===== src/rtl/uart_time_reporter_pkg.sv =====
// Shared definitions for the UART time reporter: FSM state codes, ASCII constants,
// the report length default and the BCD digit-pair type.
package uart_time_reporter_pkg;

   localparam int MSG_LEN_DEF = 14;

   localparam logic [1:0] ST_IDLE = 2'd0;
   localparam logic [1:0] ST_LOAD = 2'd1;
   localparam logic [1:0] ST_SEND = 2'd2;
   localparam logic [1:0] ST_DONE = 2'd3;

   typedef logic [7:0] ascii_t;

   localparam ascii_t ASCII_ZERO  = 8'h30;
   localparam ascii_t ASCII_COLON = 8'h3A;
   localparam ascii_t ASCII_DOT   = 8'h2E;
   localparam ascii_t ASCII_CR    = 8'h0D;
   localparam ascii_t ASCII_LF    = 8'h0A;
   localparam ascii_t ASCII_W     = 8'h57;
   localparam ascii_t ASCII_S     = 8'h53;

   localparam logic [6:0] BCD_MAX = 7'd99;

   typedef struct packed {
      logic [3:0] tens;
      logic [3:0] ones;
   } bcd2_t;

   function automatic ascii_t digit_char(input logic [3:0] d);
      return ASCII_ZERO + ascii_t'(d);
   endfunction

endpackage


===== src/rtl/uart_time_reporter_if.sv =====
// Push/full handshake between the time reporter (master) and the UART TX FIFO (slave).
interface uart_time_reporter_if;
   import uart_time_reporter_pkg::*;

   logic   i_tx_full;
   logic   o_tx_push;
   ascii_t o_tx_data;

   modport master (input i_tx_full, output o_tx_push, output o_tx_data);
   modport slave  (output i_tx_full, input o_tx_push, input o_tx_data);

endinterface


===== src/rtl/uart_time_reporter_bin2bcd_99.sv =====
// Combinational 7-bit binary to two BCD digits; anything above 99 reads as "99".
module bin2bcd_99
   import uart_time_reporter_pkg::*;
(
   input  logic [6:0] bin_i,
   output logic [3:0] tens_o,
   output logic [3:0] ones_o
);

   logic sat;

   assign sat    = bin_i > BCD_MAX;
   assign tens_o = sat ? 4'd9 : 4'(bin_i / 7'd10);
   assign ones_o = sat ? 4'd9 : 4'(bin_i % 7'd10);

endmodule


===== src/rtl/uart_time_reporter.sv =====
// Snapshots the watch/stopwatch time on request and streams "<W|S>HH:MM:SS.CC\r\n" into
// the UART TX FIFO. Define UART_TIME_REPORTER_PERIODIC_EN for self-timed reports.
module uart_time_reporter
   import uart_time_reporter_pkg::*;
#(
   parameter int MSG_LEN       = MSG_LEN_DEF,
   parameter int REPORT_PERIOD = 100_000_000
) (
   input  logic                 clk,
   input  logic                 rst,
   input  logic                 i_req,
   input  logic                 i_mode,
   input  logic [4:0]           i_hour,
   input  logic [5:0]           i_min,
   input  logic [5:0]           i_sec,
   input  logic [6:0]           i_csec,
   uart_time_reporter_if.master tx,
   output logic                 o_busy,
   output logic                 o_done
);

   localparam logic [3:0] LAST_IDX = 4'(MSG_LEN - 1);

   logic [1:0] state_q, state_d;
   logic [3:0] idx_q, idx_d;
   logic       pending_q, pending_d;
   logic       req;
   logic       mode_q;
   bcd2_t      hour_q, min_q, sec_q, csec_q;
   bcd2_t      hour_d, min_d, sec_d, csec_d;
   ascii_t     byte_sel;
   logic       push;

   bin2bcd_99 u_bcd_hour (.bin_i({2'b00, i_hour}), .tens_o(hour_d.tens), .ones_o(hour_d.ones));
   bin2bcd_99 u_bcd_min  (.bin_i({1'b0, i_min}),   .tens_o(min_d.tens),  .ones_o(min_d.ones));
   bin2bcd_99 u_bcd_sec  (.bin_i({1'b0, i_sec}),   .tens_o(sec_d.tens),  .ones_o(sec_d.ones));
   bin2bcd_99 u_bcd_csec (.bin_i(i_csec),          .tens_o(csec_d.tens), .ones_o(csec_d.ones));

`ifdef UART_TIME_REPORTER_PERIODIC_EN
   localparam int               CNT_W    = (REPORT_PERIOD > 1) ? $clog2(REPORT_PERIOD) : 1;
   localparam logic [CNT_W-1:0] CNT_LAST = CNT_W'(REPORT_PERIOD - 1);

   logic [CNT_W-1:0] cnt_q, cnt_d;
   logic             tick;

   assign tick  = (cnt_q == CNT_LAST);
   assign cnt_d = tick ? '0 : cnt_q + CNT_W'(1);

   always_ff @(posedge clk or negedge rst) begin
      if (!rst) cnt_q <= '0;
      else      cnt_q <= cnt_d;
   end

   assign req = i_req | tick;
`else
   assign req = i_req;
`endif

   always_comb begin
      state_d   = state_q;
      idx_d     = idx_q;
      pending_d = pending_q;
      case (state_q)
         ST_IDLE: begin
            if (req || pending_q) begin
               state_d   = ST_LOAD;
               pending_d = 1'b0;
            end
         end
         ST_LOAD: begin
            idx_d   = 4'd0;
            state_d = ST_SEND;
            if (req) pending_d = 1'b1;
         end
         ST_SEND: begin
            if (req) pending_d = 1'b1;
            if (!tx.i_tx_full) begin
               if (idx_q == LAST_IDX) state_d = ST_DONE;
               else                   idx_d   = idx_q + 4'd1;
            end
         end
         default: begin
            // A request landing on the DONE cycle is taken directly instead of via pending.
            if (pending_q) begin
               pending_d = 1'b0;
               state_d   = ST_LOAD;
            end else if (req) begin
               state_d   = ST_LOAD;
            end else begin
               state_d   = ST_IDLE;
            end
         end
      endcase
   end

   always_ff @(posedge clk or negedge rst) begin
      if (!rst) begin
         state_q   <= ST_IDLE;
         idx_q     <= 4'd0;
         pending_q <= 1'b0;
      end else begin
         state_q   <= state_d;
         idx_q     <= idx_d;
         pending_q <= pending_d;
      end
   end

   always_ff @(posedge clk) begin
      if (state_q == ST_LOAD) begin
         mode_q <= i_mode;
         hour_q <= hour_d;
         min_q  <= min_d;
         sec_q  <= sec_d;
         csec_q <= csec_d;
      end
   end

   always_comb begin
      byte_sel = ASCII_LF;
      case (idx_q)
         4'd0:    byte_sel = mode_q ? ASCII_S : ASCII_W;
         4'd1:    byte_sel = digit_char(hour_q.tens);
         4'd2:    byte_sel = digit_char(hour_q.ones);
         4'd3:    byte_sel = ASCII_COLON;
         4'd4:    byte_sel = digit_char(min_q.tens);
         4'd5:    byte_sel = digit_char(min_q.ones);
         4'd6:    byte_sel = ASCII_COLON;
         4'd7:    byte_sel = digit_char(sec_q.tens);
         4'd8:    byte_sel = digit_char(sec_q.ones);
         4'd9:    byte_sel = ASCII_DOT;
         4'd10:   byte_sel = digit_char(csec_q.tens);
         4'd11:   byte_sel = digit_char(csec_q.ones);
         4'd12:   byte_sel = ASCII_CR;
         default: byte_sel = ASCII_LF;
      endcase
   end

   assign push          = (state_q == ST_SEND) && !tx.i_tx_full;
   assign tx.o_tx_push  = push;
   assign tx.o_tx_data  = push ? byte_sel : 8'h00;
   assign o_busy        = (state_q == ST_LOAD) || (state_q == ST_SEND);
   assign o_done        = (state_q == ST_DONE);

endmodule


===== src/flat_wrapper.sv =====
// flat-port wrapper written by rule: the top's interface ports become plain ports
module uart_time_reporter_flat import uart_time_reporter_pkg::*;
#(
   parameter int MSG_LEN       = MSG_LEN_DEF,
   parameter int REPORT_PERIOD = 100_000_000
)
  (clk, rst, i_req, i_mode, i_hour, i_min, i_sec, i_csec, o_busy, o_done, tx_i_tx_full, tx_o_tx_push, tx_o_tx_data);
  uart_time_reporter_if tx_i ();
  input  logic clk;
  input  logic rst;
  input  logic i_req;
  input  logic i_mode;
  input  logic [4:0] i_hour;
  input  logic [5:0] i_min;
  input  logic [5:0] i_sec;
  input  logic [6:0] i_csec;
  output logic o_busy;
  output logic o_done;
  input wire logic [$bits(tx_i.i_tx_full)-1:0] tx_i_tx_full;
  output wire logic [$bits(tx_i.o_tx_push)-1:0] tx_o_tx_push;
  output wire logic [$bits(tx_i.o_tx_data)-1:0] tx_o_tx_data;
  assign tx_i.i_tx_full = tx_i_tx_full;
  assign tx_o_tx_push = tx_i.o_tx_push;
  assign tx_o_tx_data = tx_i.o_tx_data;
  uart_time_reporter #(.MSG_LEN(MSG_LEN), .REPORT_PERIOD(REPORT_PERIOD)) u_core (.clk(clk), .rst(rst), .i_req(i_req), .i_mode(i_mode), .i_hour(i_hour), .i_min(i_min), .i_sec(i_sec), .i_csec(i_csec), .tx(tx_i), .o_busy(o_busy), .o_done(o_done));
endmodule

===== config.mk =====
export PLATFORM = ihp-sg13g2
export DESIGN_NAME = uart_time_reporter_flat
export DESIGN_NICKNAME = d
export VERILOG_FILES = /design/src/rtl/uart_time_reporter_pkg.sv /design/src/rtl/uart_time_reporter_if.sv /design/src/rtl/uart_time_reporter_bin2bcd_99.sv /design/src/rtl/uart_time_reporter.sv /design/src/flat_wrapper.sv
export SDC_FILE = /design/constraint.sdc
export NUM_CORES = 1
export LEC_CHECK = 0
export BUFFER_PORTS_ARGS = -buffer_cell sg13g2_buf_2
export CAP_MARGIN = 20
export CORE_MARGIN = 22
export CORE_UTILIZATION = 35
export CTS_CLUSTER_DIAMETER = 50
export DETAILED_ROUTE_END_ITERATION = 10
export SYNTH_ARGS = -nofsm -noshare
export SYNTH_HDL_FRONTEND = slang
export SYNTH_SLANG_ARGS = --single-unit

===== constraint.sdc =====
create_clock -name clk -period 2.6 [get_ports clk]
set_input_delay 0 -clock clk [delete_from_list [all_inputs] [get_ports clk]]
set_output_delay 0 -clock clk [all_outputs]
set_load 0.02 [all_outputs]

# Word level (Yosys, flattened, before mapping)
# Cells that the tools add are included.
# word_totals
reg_bits,40
in_bits,29
output_inout_bits,11
elab_cells,81
# op_classes
addsub,9
div,8
n_lt_le_gt_ge,4
n_eq_ne,21
n_mux,15
reduce_logical,12
# ops
operator,n
8-bit case mux with 12 select lines,1
"6-bit by 4-bit adder with 7-bit output, first input constant",8
"4-bit equality test, second input constant",6
"4-bit by 3-bit equality test with 1-bit output, second input constant",4
"6-bit by 4-bit divider with 7-bit output, second input constant",2
"6-bit by 7-bit > comparator with 1-bit output, second input constant",2
"6-bit by 4-bit remainder unit with 7-bit output, second input constant",2
"4-bit by 2-bit equality test with 1-bit output, second input constant",2
2-bit two-way mux,4
4-bit two-way mux,2
8-bit two-way mux,1
4-bit case mux with 2 select lines,1
"5-bit by 4-bit divider with 7-bit output, second input constant",1
"7-bit by 4-bit divider with 7-bit output, second input constant",1
"5-bit by 7-bit > comparator with 1-bit output, second input constant",1
"7-bit > comparator, second input constant",1
"5-bit by 4-bit remainder unit with 7-bit output, second input constant",1
"7-bit by 4-bit remainder unit with 7-bit output, second input constant",1
"2-bit by 1-bit inequality test with 1-bit output, second input constant",3
2-bit case mux with 3 select lines,1
3-bit AND reduction,2
"4-bit by 1-bit adder with 4-bit output, second input constant",1
"2-bit equality test, second input constant",2
"4-bit by 1-bit equality test with 1-bit output, second input constant",1
13 further kinds,18

# Depth between registers and ports, before layout
# Gate-level depths: netlist of the first run.
# logic_depth
depth_word,4
depth_mapped,7

# Cells and area by module
# Synthesis of the first run repeated with hierarchy kept, for this count alone.
# unflattened
cells_unflattened,569
area_unflattened_um2,7878.9
# by_module_without_submodules
module,instances,cells_each,area_each_um2
bin2bcd_99,4,92,1026.8
uart_time_reporter,1,201,3771.9

# Worst setup path before layout of the first run
# Ideal clock, no wire load.
# synth_timing
path_kind,register to register
startpoint,register u_core.state_q[0]
endpoint,register u_core.min_q[2] (netlist bit)
setup_ps,122
t_arrival_ps,772
slack_ps,1706
stages_incl_launch_ff,4
n_path_buf,1
path_cell_list,dfrbpq_1 -> nor2b_2 -> buf_1 -> mux2_1
# synth_between
elab_chain_cells,1
# synth_lines
element,line,text
start: declaration,uart_time_reporter.sv:24,"logic [1:0] state_q, state_d;"
start signal: assignment,uart_time_reporter.sv:102,state_q <= state_d;
2-bit by 1-bit equality test with 1-bit output,uart_time_reporter.sv:109,if (state_q == ST_LOAD) begin
end signal: assignment,uart_time_reporter.sv:112,min_q <= min_d;
end: declaration,uart_time_reporter.sv:29,"bcd2_t hour_q, min_q, sec_q, csec_q;"
# No other way between the ends.
# A chain may end at the register's enable or synchronous reset.

# Final worst setup path of the first run
# layout_timing
startpoint,register u_core.idx_q[2]
endpoint,output port tx_o_tx_data[2]
# layout_between
elab_chain_cells,4
word_cells_on_any_way,16
cone_classes,eq/ne: 12; mux: 2; reduce/logical: 2
# layout_lines
element,line,text
start: declaration,uart_time_reporter.sv:25,"logic [3:0] idx_q, idx_d;"
start signal: assignment,uart_time_reporter.sv:103,idx_q <= idx_d;
4-bit by 2-bit equality test with 1-bit output / 4-bit by 3-bit equality test with 1-bit output (equally long branches),uart_time_reporter.sv:120,case (idx_q)
2-bit OR reduction (no line),n/a,
8-bit case mux with 12 select lines *,uart_time_reporter.sv:120,
8-bit two-way mux *,uart_time_reporter.sv:140,assign tx.o_tx_data = push ? byte_sel : 8'h00;
end: declaration,flat_wrapper.sv:21,output wire logic [$bits(tx_i.o_tx_data)-1:0] tx_o_tx_data;
# Every way passes the cells marked *; elsewhere a longest branch is shown, timed or not.

==> flow_summary.ini, run 1 <==
[routing]
vias = 2806
drc = 0
avgRoutedWirePerCell_um = 21.4
routed_wl_mm = 10.2
antenna_left = 0
dr.pass1.iters = 4
viasPerCell = 5.88
first_iter_violations = 170

[grt]
grt_overflow = 0
grt_pass1_vias = 2972
grt.total_usage_pct = 5.40
antenna_found_initial = 0
grt_pass1_wl_mm = 17.1
grt_max_degree = 9

[logic_synthesis]
synth_area_per_cell_um2 = 13.2
yosysWarnings = 1
yosys_register_bits = 36
synth_area_um2 = 5090
seq_area_frac_synth_pct = 34.6
synth_cells = 387
ys_types = 31

[clock_tree]
clk_path_buf_depth = 2
post_cts.repair.setup_buffers = 0
cts_tree = built
path_clk_slew_ps = 40
ctsHtreeMaxLevel = 3
clk_latency_ps = 220
cts_sinks = 36
ctsRootBufferMaster = buf_4
tritoncts.num_buffers = 9

[place]
gp_congestion = 0.489
portBuffers = 38
pre_cts_slack_ps = 1400
place_area_um2 = 5580
hpwl_mm = 8.36

[pwr]
vdd_ir_drop_max_v = 0.00496
p_leak_uw = 0.537
p_per_area_nw_per_um2 = 365

[final_layout]
area_growth_pct = 14.7
n_antenna_cell = 0
final_cell_mix = 68 x o21ai_1, 38 x buf_2, 37 x nand2_1
layout-drive-gt1-share_pct = 10.7
nNetsFinal = 504
final_cell_area_um2 = 5840
final_common_cell = o21ai_1

[worst_setup_path]
worstPathRequired_ps = 2600
endpoint_kind = output pin
arrival_ps = 1360
startpoint_type = flip-flop
path_class = flip-flop to output pin
path_max_fanout = 8

[timing]
rsz0062_at_grt = no
fin_skew_ps = 2.85
layout_setup_ws_ps = 1240
timing.fmax_mhz = 735
drv_fanout = 0
fin_crit_ps = 1360
tightest_slew_ps = 232
hold_viol = 0
setup_viol = 0
tns_ps = 0
slew_viol_final = 0
max_slew_margin_pct = 90.7
fin_crit_sh_pct = 52.4

[floorplanning]
ios = 40
die_x_um = 165
start_util_pct = 36.1
core_area_um2 = 14100
dieArea_um2 = 27100
die_h_um = 165
num_rows = 31
tap_cells = 0

[min_path]
min_path_type = input pin to flip-flop

[run_status]
status = complete, no violations

[job]
maxCapViolations = 0
final cells by class:
class,instances,area [um2]
flip-flops and latches,36,1760
fillers,917,8280
multi-input cells,303,2920
inverters,19,103
clock inverters,4,21.8
clock buffers,9,131
repair buffers,76,684
tie cells,30,218
where the power goes:
group          switching, uW  total [uW]  internal (uW)
Combinational            379         692            313
Sequential               102        1190           1080
Clock                    125         257            131
Total                    605        2130           1530
metrics by stage:
stage,cells,total power (uW),hold WS [ps],utilization (%)
5_1_grt,477,2280,7.72,41.4
3_5_place_dp,457,1880,194,39.5
6_report,477,2130,10.5,41.4
2_1_floorplan,415,1670,97.0,-
3_3_place_gp,457,1860,196,39.5
4_1_cts,476,2150,0.312,41.3
synth_stat cells (all sizes together):
cell	n	area share (%)
nor2b	22	4.1
a21oi	31	5.5
dfrbpq	36	35
xnor2	4	1.1
nand2b	14	2.5
and3	3	0.75
tielo	1	0.14
inv	19	2.0
nor4	4	0.86
nor2	36	5.2
o21ai	68	12
nand2	37	5.3
nand3b	2	0.50
xor2	3	0.86
or2	5	0.89
a22oi	16	3.4
and2	7	1.2
mux2	17	6.1
a221oi	6	1.7
buf	27	5.7
or3	1	0.25
a21o	2	0.50
tiehi	1	0.14
nor3	12	2.1
nand3	13	2.3
critical path: stages, from the launching register on:
cell and delay (ps):
dfrbpq_1 210, buf_1 130, buf_1 160, nor2_1 150
nand3_1 130, nand3_1 80, o21ai_1 60, a21oi_1 90
buf_2 130
flip-flops by register name (all words and copies together), names as in the netlist:
register          cells
u_core.min_q          7
u_core.csec_q         8
u_core.idx_q          4
u_core.pending_q      1
u_core.state_q        2
u_core.sec_q          7
u_core.mode_q         1
u_core.hour_q         6
cells by family (layout without fill, tap and decap cells):
kind of cell	after synthesis	count (layout)	share of synthesized area, %
AND/OR/NAND/NOR	156	156	26.0
AO/OA/AOI/OAI	123	123	23.3
buffers and inverters	46	108	7.73
flip-flops	36	36	34.6
multiplexers	17	17	6.06
XOR/XNOR	7	7	2.00
other	2	30	0.285
path summary, 6_finish.rpt:
check,depth (start not counted),from,slack (ps),to
setup / recovery,8,u_core.idx_q[2],1240,tx_o_tx_data[2]
max in group asynchronous,2,rst,2200,u_core.state_q[0]
min in group asynchronous,2,rst,380,u_core.idx_q[3]
setup reg to reg,4,u_core.state_q[0],1400,u_core.sec_q[2]
hold reg to reg,2,u_core.sec_q[3],290,u_core.sec_q[3]
hold / removal,3,i_sec[5],10,u_core.sec_q[6]
per-layer routing:
| layer | global-route usage (%) | share of wire [%] | vias up | routed length, um |
|---|---|---|---|---|
| Metal1 | - | - | 1513 | - |
| Metal2 | 14.0 | 54 | 1235 | 5520 |
| Metal4 | 0 | 3.0 | 2 | 306 |
| Metal3 | 8.28 | 43 | 56 | 4400 |
| Metal5 | 0 | 0.0098 | - | 1 |
timing repair:
item,CTS,global route
endpoints found under the hold margin,6,5
setup endpoints to repair,0,0
hold buffers,6,1
gates resized for setup,0,0
(Power assumes the default switching activity.)
==> inputs of run 2 (changes only) <==
==> constraint.sdc (replaced) <==
create_clock -name clk -period 1.3 [get_ports clk]
set_input_delay 0 -clock clk [delete_from_list [all_inputs] [get_ports clk]]
set_output_delay 0 -clock clk [all_outputs]
set_load 0.02 [all_outputs]
==> flow_summary.ini, run 2 (synthesis results as in run 1) <==
[clock_tree]
tritoncts.num_buffers = 9
path_clk_slew_ps = 40
clk_latency_ps = 220
ctsHtreeMaxLevel = 3
ctsRootBufferMaster = buf_4
cts_tree = built
cts_sinks = 36
clk_path_buf_depth = 2

[final_layout]
largest_reg_flops = 8
fillCellCount = 934
postLayoutCoreUtil_pct = 41.8
area_growth_pct = 16.0
nNetsFinal = 506
reg_top3 = u_core.csec_q (8), u_core.min_q (7), u_core.sec_q (7)
top_register = u_core.csec_q
final_common_cell = o21ai_1
final_cell_area_um2 = 5910
n_antenna_cell = 0
final_cell_mix = 68 x o21ai_1, 39 x buf_2, 37 x nand2_1
layout-drive-gt1-share_pct = 12.9

[floorplanning]
die_x_um = 165
die_h_um = 165
ios = 40
num_rows = 31
start_util_pct = 36.1
dieArea_um2 = 27100
tap_cells = 0
core_area_um2 = 14100

[worst_setup_path]
path_class = flip-flop to output pin
startpoint_type = flip-flop
worstPathRequired_ps = 1300
endpoint_kind = output pin
slowest_stage = dfrbpq_2
path_max_fanout = 8
arrival_ps = 1210
worstPathCellList = buf_8, buf_1, nor2b_2, a21oi_1, o21ai_1, o21ai_1, a21oi_1, buf_2
slowest_delay_ps = 230

[routing]
routed_wl_mm = 9.98
first_iter_violations = 147
dr.pass1.iters = 4
drc = 0
vias = 2760
route.metal4.wl_um = 184
avgRoutedWirePerCell_um = 20.8
dr.max_layer_used = Metal4
metal3_length_mm = 4.46
wl_metal2_mm = 5.34
antenna_left = 0
viasPerCell = 5.76

[place]
hpwl_mm = 8.03
portBuffers = 38
place_area_um2 = 5610
gp_congestion = 0.509

[grt]
grt_overflow = 0
grt.total_usage_pct = 5.16
grt_pass1_vias = 2813
grt_pass1_wl_mm = 16.1
grt_max_degree = 9
antenna_found_initial = 0

[run_status]
status = complete, no violations

[pwr]
p_per_area_nw_per_um2 = 732
p_leak_uw = 0.531
vdd_ir_drop_max_v = 0.0142

[timing]
setup_viol = 0
fin_skew_ps = 2.90
timing.fmax_mhz = 826
rsz0062_at_grt = no
fin_crit_ps = 1210
drv_fanout = 0
tightest_slew_ps = 252
slew_viol_final = 0
fin_crit_sh_pct = 93.2
hold_viol = 0
max_slew_margin_pct = 90.0
tns_ps = 0

[job]
maxCapViolations = 0

[min_path]
min_path_type = input pin to asynchronous set/reset pin
[run 2: changes by cell type in the layout (fill, tap and decap cells not counted), sizes merged]
| cell | change |
|---|---|
| buf | +2 |
[run 2: through the flow]
step                setup WS (ps)  power, uW  hold slack (ps)  std cells
finish                       88.7       4320             17.7        479
global route                 2.25       4580            0.341        479
CTS                          5.17       4340             6.82        479
detailed placement            235       3800              192        459
global placement              260       3770              191        459
floorplan                     406       3350             97.0        415
[run 2: worst max-delay path, delay by kind of cell, from the launching register on]
family | cells | cell delay [ps]
DFF | 1 | 230
buffers and inverters | 3 | 310
AOI/OAI and AO/OA | 4 | 330
and+or+nand+nor | 1 | 120
[run 2: timing repair]
action                                 CTS  global route
endpoints found under the hold margin    8             0
gates resized for setup                  1             9
setup buffers                            0             0
setup endpoints to repair                1             7
cloned                                   0             0
hold buffers                             7             0
[run 2: worst paths after layout]
check / end / slack (ps) / cells past startpoint / from
max in group asynchronous: u_core.state_q[0] / 1260 / 1 / rst
worst max-delay path: tx_o_tx_data[3] / 90 / 8 / u_core.idx_q[0]
min in group clk: u_core.hour_q[4] / 30 / 3 / i_hour[3]
worst min-delay path: u_core.idx_q[0] / 20 / 1 / rst
worst max register to register: u_core.idx_q[3] / 270 / 5 / u_core.state_q[0]
worst min register to register: u_core.csec_q[1] / 290 / 2 / u_core.csec_q[1]
[run 2: area by class of cell]
cell class	count	area [um2]	area share [%]
inverter	19	105	1.78
sequential	36	1770	29.9
tie	30	218	3.69
multi-input combinational	303	2940	49.8
clock inverter	4	21.8	0.369
timing repair buffer	78	724	12.3
clock buffer	9	131	2.21
[run 2: metal layers]
layer | up-vias | global-route usage (%)
Metal2 | 1198 | 12.9
Metal4 | 0 | 0
Metal5 | - | 0
Metal3 | 44 | 8.31
Metal1 | 1518 | -
[run 2: power breakdown]
group          internal (uW)  total [uW]  switching [uW]
Clock                    262         513             250
Sequential              2170        2390             220
Combinational            673        1420             747
==> inputs of run 3 (changes only) <==
==> constraint.sdc (replaced) <==
create_clock -name clk -period 1.4 [get_ports clk]
set_input_delay 0 -clock clk [delete_from_list [all_inputs] [get_ports clk]]
set_output_delay 0 -clock clk [all_outputs]
set_load 0.02 [all_outputs]
==> flow_summary.ini, run 3 (synthesis results as in run 1) <==
[routing]
wl_metal2_mm = 5.61
first_iter_violations = 144
route.metal4.wl_um = 211
dr.pass1.iters = 4
routed_wl_mm = 10.3
avgRoutedWirePerCell_um = 21.6
viasPerCell = 5.94
antenna_left = 0
drc = 0
metal3_length_mm = 4.46
vias = 2827

[worst_setup_path]
endpoint_kind = output pin
reg2reg_slack_ps = 370
slowest_stage = dfrbpq_1
path_class = flip-flop to output pin
worstPathCellList = nor2b_1, and2_1, nand3_1, o21ai_1, o21ai_1, a21oi_1, buf_2
worstPathRequired_ps = 1400
regToRegStartpoint = u_core.idx_q[2]
slowest_delay_ps = 260
path_max_fanout = 8
crit_start = u_core.idx_q[2]
r2r_cells = 6
startpoint_type = flip-flop
critPathMostFrequentCell = o21ai_1
arrival_ps = 1300
reg2reg_to = u_core.idx_q[0]

[clock_tree]
path_clk_slew_ps = 40
cts_tree = built
clk_latency_ps = 230
ctsHtreeMaxLevel = 3
ctsRootBufferMaster = buf_4
tritoncts.num_buffers = 9
clk_path_buf_depth = 2
cts_sinks = 36

[place]
pre_cts_slack_ps = 327
dp.cells = 456
portBuffers = 38
hpwl_mm = 8.29
gp_congestion = 0.493
place_area_um2 = 5570

[grt]
antenna_found_initial = 0
grt_pass1_wl_mm = 16.5
grt.total_usage_pct = 5.30
grt_overflow = 0
grt_pass1_vias = 2828
grt_max_degree = 9

[final_layout]
area_growth_pct = 14.6
n_antenna_cell = 0
final_cell_count_no_fill = 476
layout-drive-gt1-share_pct = 10.7
top_register = u_core.csec_q
final_common_cell = o21ai_1
fillCellCount = 928
reg_top3 = u_core.csec_q (8), u_core.min_q (7), u_core.sec_q (7)
final_cell_mix = 68 x o21ai_1, 38 x buf_2, 37 x nand2_1
final_cell_area_um2 = 5840
nNetsFinal = 503
largest_reg_flops = 8

[timing]
layout_setup_ws_ps = 103
hold_viol = 0
setup_viol = 0
timing.fmax_mhz = 771
fin_crit_ps = 1300
tns_ps = 0
rsz0062_at_grt = no
drv_fanout = 0
fin_crit_sh_pct = 92.7
fin_skew_ps = 6.32
slew_viol_final = 0
whs_ps = 14.2
max_slew_margin_pct = 89.9
tightest_slew_ps = 252

[floorplanning]
start_util_pct = 36.1
ios = 40
num_rows = 31
die_x_um = 165
core_area_um2 = 14100
die_h_um = 165
dieArea_um2 = 27100
tap_cells = 0

[min_path]
min_path_type = input pin to asynchronous set/reset pin

[pwr]
p_per_area_nw_per_um2 = 681
p_leak_uw = 0.536
vdd_ir_drop_max_v = 0.00990

[run_status]
status = complete, no violations

[job]
maxCapViolations = 0
[run 3: worst max-delay path by stage]
stage / endpoint / slack [ps]
floorplan: u_core.min_q[2] / 510
global placement: u_core.min_q[0] / 350
detailed placement: u_core.csec_q[1] / 330
CTS: tx_o_tx_data[5] / 130
global route: tx_o_tx_data[1] / 5
finish: tx_o_tx_data[3] / 100
[run 3: metrics by stage]
step | util, % | total power, uW
after floorplan | - | 3110
after global placement | 39.4 | 3470
after detailed placement | 39.4 | 3500
after CTS | 41.2 | 4000
after global routing | 41.3 | 4210
final | 41.3 | 3980
[run 3: power by group]
part,switching [uW],internal [uW],total [uW]
Sequential,205,2010,2220
Clock,246,244,491
Combinational,686,582,1270
[run 3: layout make-up]
type                    count  area [um2]  area share (%)
clock buffers               9         131            2.24
multi-input cells         303        2920            50.1
flip-flops and latches     36        1760            30.2
repair buffers             75         677            11.6
tie cells                  30         218            3.73
clock inverters             4        21.8           0.373
inverters                  19         103            1.77
[run 3: repair_timing]
item                                   in CTS  in global routing
endpoints found under the hold margin       7                  1
setup buffers                               0                  0
hold buffers                                6                  1
resized for setup                           0                  0
[run 3: per-layer routing]
layer / vias to the layer above / track usage (%) / share of wire [%]
Metal3: 41 / 8.19 / 43
Metal1: 1518 / - / -
Metal4: 0 / 0.0686 / 2.1
Metal2: 1268 / 13.6 / 55
Metal5: - / 0 / 0
[run 3: critical path: cells and delay by family, from the launching register on]
family          cells  cell delay [ps]
compound gates      3              220
buf+inv             1              130
flops               1              260
simple gates        3              470
